## src/rtl/fft_pkg.sv

```systemverilog
// Shared types and constants for the 16-point FFT front end.
// Q16.16 complex samples, frame size and framer state encoding.
package fft_pkg;

    localparam int FFT_N = 16;
    localparam int DW = 32;
    localparam int Q_FRAC = 16;
    localparam logic [DW-1:0] ONE_Q16 = 32'h0001_0000;

    typedef struct packed {
        logic [DW-1:0] re;
        logic [DW-1:0] im;
    } cplx_t;

    typedef enum logic {
        FILL,
        FULL
    } state_t;

endpackage

```

## src/rtl/fft_frame_buf.sv

```systemverilog
// N-entry complex register file: one indexed write port,
// flat packed read of every entry (entry k at [DW*k +: DW]).
module fft_frame_buf
    import fft_pkg::*;
#(
    parameter int N  = FFT_N,
    parameter int AW = $clog2(N)
) (
    input  logic            clk,
    input  logic            rst_n,
    input  logic            we,
    input  logic [AW-1:0]   waddr,
    input  cplx_t           wdata,
    output logic [DW*N-1:0] rd_re,
    output logic [DW*N-1:0] rd_im
);

    cplx_t mem [N];

    always_ff @(posedge clk or negedge rst_n) begin
        if (!rst_n) begin
            for (int i = 0; i < N; i++) begin
                mem[i] <= '0;
            end
        end else if (we) begin
            mem[waddr] <= wdata;
        end
    end

    for (genvar k = 0; k < N; k++) begin : g_rd
        assign rd_re[DW*k +: DW] = mem[k].re;
        assign rd_im[DW*k +: DW] = mem[k].im;
    end

endmodule

```

## src/rtl/fft16_input_framer.sv

```systemverilog
// Streaming-to-parallel framer feeding the 16-point FFT core.
// One frame fills while the previous one is held on m_re/m_im.
module fft16_input_framer #(
    parameter int DW = 32,
    parameter int N  = 16
) (
    input  logic            clk,
    input  logic            rst_n,
    input  logic            s_valid,
    output logic            s_ready,
    input  logic [DW-1:0]   s_re,
    input  logic [DW-1:0]   s_im,
    input  logic            s_last,
    output logic            m_valid,
    input  logic            m_ready,
    output logic [DW*N-1:0] m_re,
    output logic [DW*N-1:0] m_im,
    output logic            err
);

    import fft_pkg::*;

    localparam int CW = $clog2(N);

    state_t state, state_nx;
    logic [CW-1:0] cnt;
    logic [DW*N-1:0] rd_re, rd_im;
    logic acc, out_free, at_end, early;
    logic buf_we, ld_live, ld_buf, err_nx;
    cplx_t smp;

    assign s_ready  = (state == FILL);
    assign acc      = s_valid && s_ready;
    assign out_free = !m_valid || m_ready;
    assign at_end   = (cnt == CW'(N-1));
    assign early    = s_last && !at_end;
    assign smp      = '{re: s_re, im: s_im};

    always_ff @(posedge clk or negedge rst_n) begin
        if (!rst_n) begin
            state <= FILL;
        end else begin
            state <= state_nx;
        end
    end

    always_comb begin
        state_nx = state;
        unique case (state)
            FILL: if (acc && at_end && !out_free) state_nx = FULL;
            FULL: if (m_ready) state_nx = FILL;
            default: state_nx = FILL;
        endcase
    end

    always_comb begin
        buf_we  = 1'b0;
        ld_live = 1'b0;
        ld_buf  = 1'b0;
        err_nx  = 1'b0;
        unique case (state)
            FILL: begin
                if (acc) begin
                    err_nx  = early || (at_end && !s_last);
                    buf_we  = !early && (!at_end || !out_free);
                    ld_live = at_end && out_free;
                end
            end
            FULL: ld_buf = m_ready;
            default: ;
        endcase
    end

    // Early s_last drops the partial frame; a full count always restarts.
    always_ff @(posedge clk or negedge rst_n) begin
        if (!rst_n) begin
            cnt <= '0;
        end else if (acc) begin
            cnt <= (early || at_end) ? '0 : cnt + 1'b1;
        end
    end

    always_ff @(posedge clk or negedge rst_n) begin
        if (!rst_n) begin
            m_valid <= 1'b0;
            m_re    <= '0;
            m_im    <= '0;
            err     <= 1'b0;
        end else begin
            err <= err_nx;
            if (ld_live) begin
                m_re    <= {s_re, rd_re[DW*(N-1)-1:0]};
                m_im    <= {s_im, rd_im[DW*(N-1)-1:0]};
                m_valid <= 1'b1;
            end else if (ld_buf) begin
                m_re    <= rd_re;
                m_im    <= rd_im;
                m_valid <= 1'b1;
            end else if (m_ready) begin
                m_valid <= 1'b0;
            end
        end
    end

    fft_frame_buf #(
        .N (N)
    ) u_buf (
        .clk   (clk),
        .rst_n (rst_n),
        .we    (buf_we),
        .waddr (cnt),
        .wdata (smp),
        .rd_re (rd_re),
        .rd_im (rd_im)
    );

endmodule

```

## config.mk

```make
export PLATFORM = ihp-sg13g2
export DESIGN_NAME = fft16_input_framer
export DESIGN_NICKNAME = d
export VERILOG_FILES = /design/src/rtl/fft_pkg.sv /design/src/rtl/fft_frame_buf.sv /design/src/rtl/fft16_input_framer.sv
export SDC_FILE = /design/constraint.sdc
export NUM_CORES = 2
export LEC_CHECK = 0
export BUFFER_PORTS_ARGS = -buffer_cell sg13g2_buf_2
export CAP_MARGIN = 40
export CORE_MARGIN = 30
export CORE_UTILIZATION = 49
export DETAILED_ROUTE_END_ITERATION = 10
export PLACE_DENSITY = 0.72
export REMOVE_ABC_BUFFERS = 1
export SLEW_MARGIN = 20
export SYNTH_ARGS = -nofsm -noshare
export SYNTH_HDL_FRONTEND = slang
export SYNTH_SLANG_ARGS = --single-unit
```

## constraint.sdc

```tcl
create_clock -name clk -period 3.6 [get_ports clk]
set_clock_uncertainty 0.1 [all_clocks]
set_input_delay 0 -clock clk [delete_from_list [all_inputs] [get_ports clk]]
set_output_delay 0 -clock clk [all_outputs]
set_load 0.005 [all_outputs]
```

==> flow_summary.ini <==
[timing]
layout_min_cycle_time_ps = 2880
clock.fmax_ghz = 0.348
maxSlewViolCount = 0
setup_tns_ps = 0
final_hold_viol_count = 0
setup_violations = 0
fin_hold_ws_ps = 187
period_share_pct = 79.9
tightest_slew_ps = 954
max_slew_margin_pct = 61.9
rsz0062_at_grt = false
drv_fanout = 1

[cells_and_area]
final_area_um2 = 174000
final-seq-area_um2 = 101000
mostFrequentLayoutCells = 2,055 x dfrbpq_1, 1,984 x mux2_1, 1,150 x buf_2, 801 x buf_1, 341 x buf_16
multi_input_area_um2 = 37800
fin_nets = 6873
final_util_pct = 58.6
nFillCells = 13200
drive_gt1_share_pct = 22.4
area_growth_pct = 19.1
layout_commonest_cell = dfrbpq_1

[pwr]
p_total_mw = 57.1
peakVddDrop_mv = 6.41
powerDensity_nw_per_um2 = 328
p_leak_nw = 9300

[critical_path]
rrSetupSlack_ps = 720
critPathKind = reg -> reg
crit_fanout = 8
setup.worst_path.end_class = flop
start_kind = flop
cp_data_required_time_ps = 3850
arrival_ps = 3120

[logic_synthesis]
synth-compound-area-share_pct = 0.923
synthCells = 4683
yosys.area_share.simple_pct = 0.310
netlist_area_um2 = 146000
synth_comb_area_leader = multiplexers
synth-main-ff-cell = dfrbpq_1
synth_xor_area_share_pct = 0.00992
avgSynthCellArea_um2 = 31.3
ys_ff_latch = 2055
synthMuxAreaShare_pct = 24.6
yosys_warnings = 1
ys_seq_area_share_pct = 68.8
synth_cell_types = 30

[clocking]
cts_buffers = 338
holdBufCountCts = 133
clock_latency_ps = 530
clockRootBuffer = buf_16
tritoncts = built
cts_setup_buffers = 0
htree_num_levels = 6
ctsResizeCount = 0
path_clk_slew_ps = 30
cts.sinks = 2055
clockBufferDepth = 4

[die]
rows = 144
tap-cell-count = 0
ioPinCount = 1096
start_util_pct = 49.2
core_area_um2 = 297000
die_x_um = 607
die_area_um2 = 368000
die_y_um = 607

[routing]
drtAntennaViolNets = 0
wl_per_cell_um = 49.9
viasPerCell = 6.69
drt_iter0_markers = 2297
drt_wl_total_um = 340000
num_vias = 45600
dr.pass1.iters = 5
drcViolationCount = 0

[run_status]
run_status = finished with violations
violations = max-fanout violations

[min_path]
min_path_type = reg -> reg

[grt]
grt_pass1_wl_um = 469000
grt_max_degree = 17
grt_usage_pct = 11.4
overflow = 0
antenna_found_initial = 5
grt_pass1_vias = 49900

[place]
port-buffer-count = 1095
dp_hpwl_um = 262000
place_area_um2 = 156000
place.gp.congestion = 0.617

[flow_run]
drv_cap = 0
## logic make-up after synthesis
group | count (synthesis)
AOI/OAI and AO/OA | 136
xor gates and xnor gates | 1
buffers and inverters | 465
DFF | 2055
muxes | 1984
and+or+nand+nor | 42
## through the flow
step / setup slack [ps] / cells
after floorplan: -14350 / 4286
after global placement: 759 / 6259
after detailed placement: 653 / 6259
after CTS: 613 / 6734
after global routing: 270 / 6806
final: 724 / 6807
## worst max-delay path, stage by stage, from the launching register on
cell and delay [ps]:
dfrbpq_1 250, nand4_1 340, nor3_2 400, or2_1 520, buf_8 240, buf_2 170, buf_1 220, buf_1 250
mux2_1 210
## area by class of cell
type	instances	share of cell area, %
flip-flops and latches	2055	57.7
clock buffers	341	8.87
repair buffers	2178	11.5
inverters	68	0.212
clock inverters	1	0.00312
diodes	1	0.00312
multi-input cells	2163	21.7
## state kept, by name, summed over array words and instances (netlist names)
name and flops:
m_re 512, u_buf.rd_im 512, m_valid 1, u_buf.rd_re 512, err 1, state 1, cnt 4, m_im 512
## layer usage
metal	up-vias	GRT usage (%)	wire (µm)
Metal1	22400	-	-
Metal2	22600	26.2	173000
Metal3	556	19.8	161000
Metal4	0	0.291	5730
Metal5	-	0	0
## cells in the mapped netlist, types with 2 or more instances
master / n / area [µm²]
a22oi_1: 64 / 694
and2_1: 6 / 54.4
buf_1: 139 / 1010
buf_16: 39 / 1770
buf_2: 21 / 191
buf_4: 16 / 232
buf_8: 182 / 4290
dfrbpq_1: 2055 / 101000
inv_1: 68 / 370
mux2_1: 1984 / 36000
nand2_1: 3 / 21.8
nand2b_1: 5 / 45.4
nand2b_2: 2 / 29.0
nand4_1: 2 / 21.8
nor2_1: 4 / 29.0
nor2_2: 6 / 65.3
nor2b_1: 3 / 27.2
nor3_2: 2 / 32.7
nor4_2: 2 / 43.5
o21ai_1: 70 / 635
## path summary, 6_finish.rpt
check | startpoint | end | depth (start not counted)
setup / recovery | cnt[2]$_DFFE_PN0P_ | m_re[278]$_DFFE_PN0P_ | 8
hold / removal | u_buf.rd_re[364]$_DFFE_PN0P_ | m_re[364]$_DFFE_PN0P_ | 1
setup reg to reg | cnt[2]$_DFFE_PN0P_ | m_re[278]$_DFFE_PN0P_ | 8
hold reg to reg | u_buf.rd_re[364]$_DFFE_PN0P_ | m_re[364]$_DFFE_PN0P_ | 1
max in group asynchronous | rst_n | u_buf.rd_im[405]$_DFFE_PN0P_ | 8
min in group asynchronous | rst_n | u_buf.rd_re[69]$_DFFE_PN0P_ | 4
## power by group
group / internal (mW) / switching (mW) / total [mW]
clock: 13.8 / 6.82 / 20.6
sequential: 33.6 / 0.858 / 34.4
combinational: 1.22 / 0.880 / 2.10
total: 48.6 / 8.56 / 57.1
No activity file was read; power rests on OpenSTA's default activity.
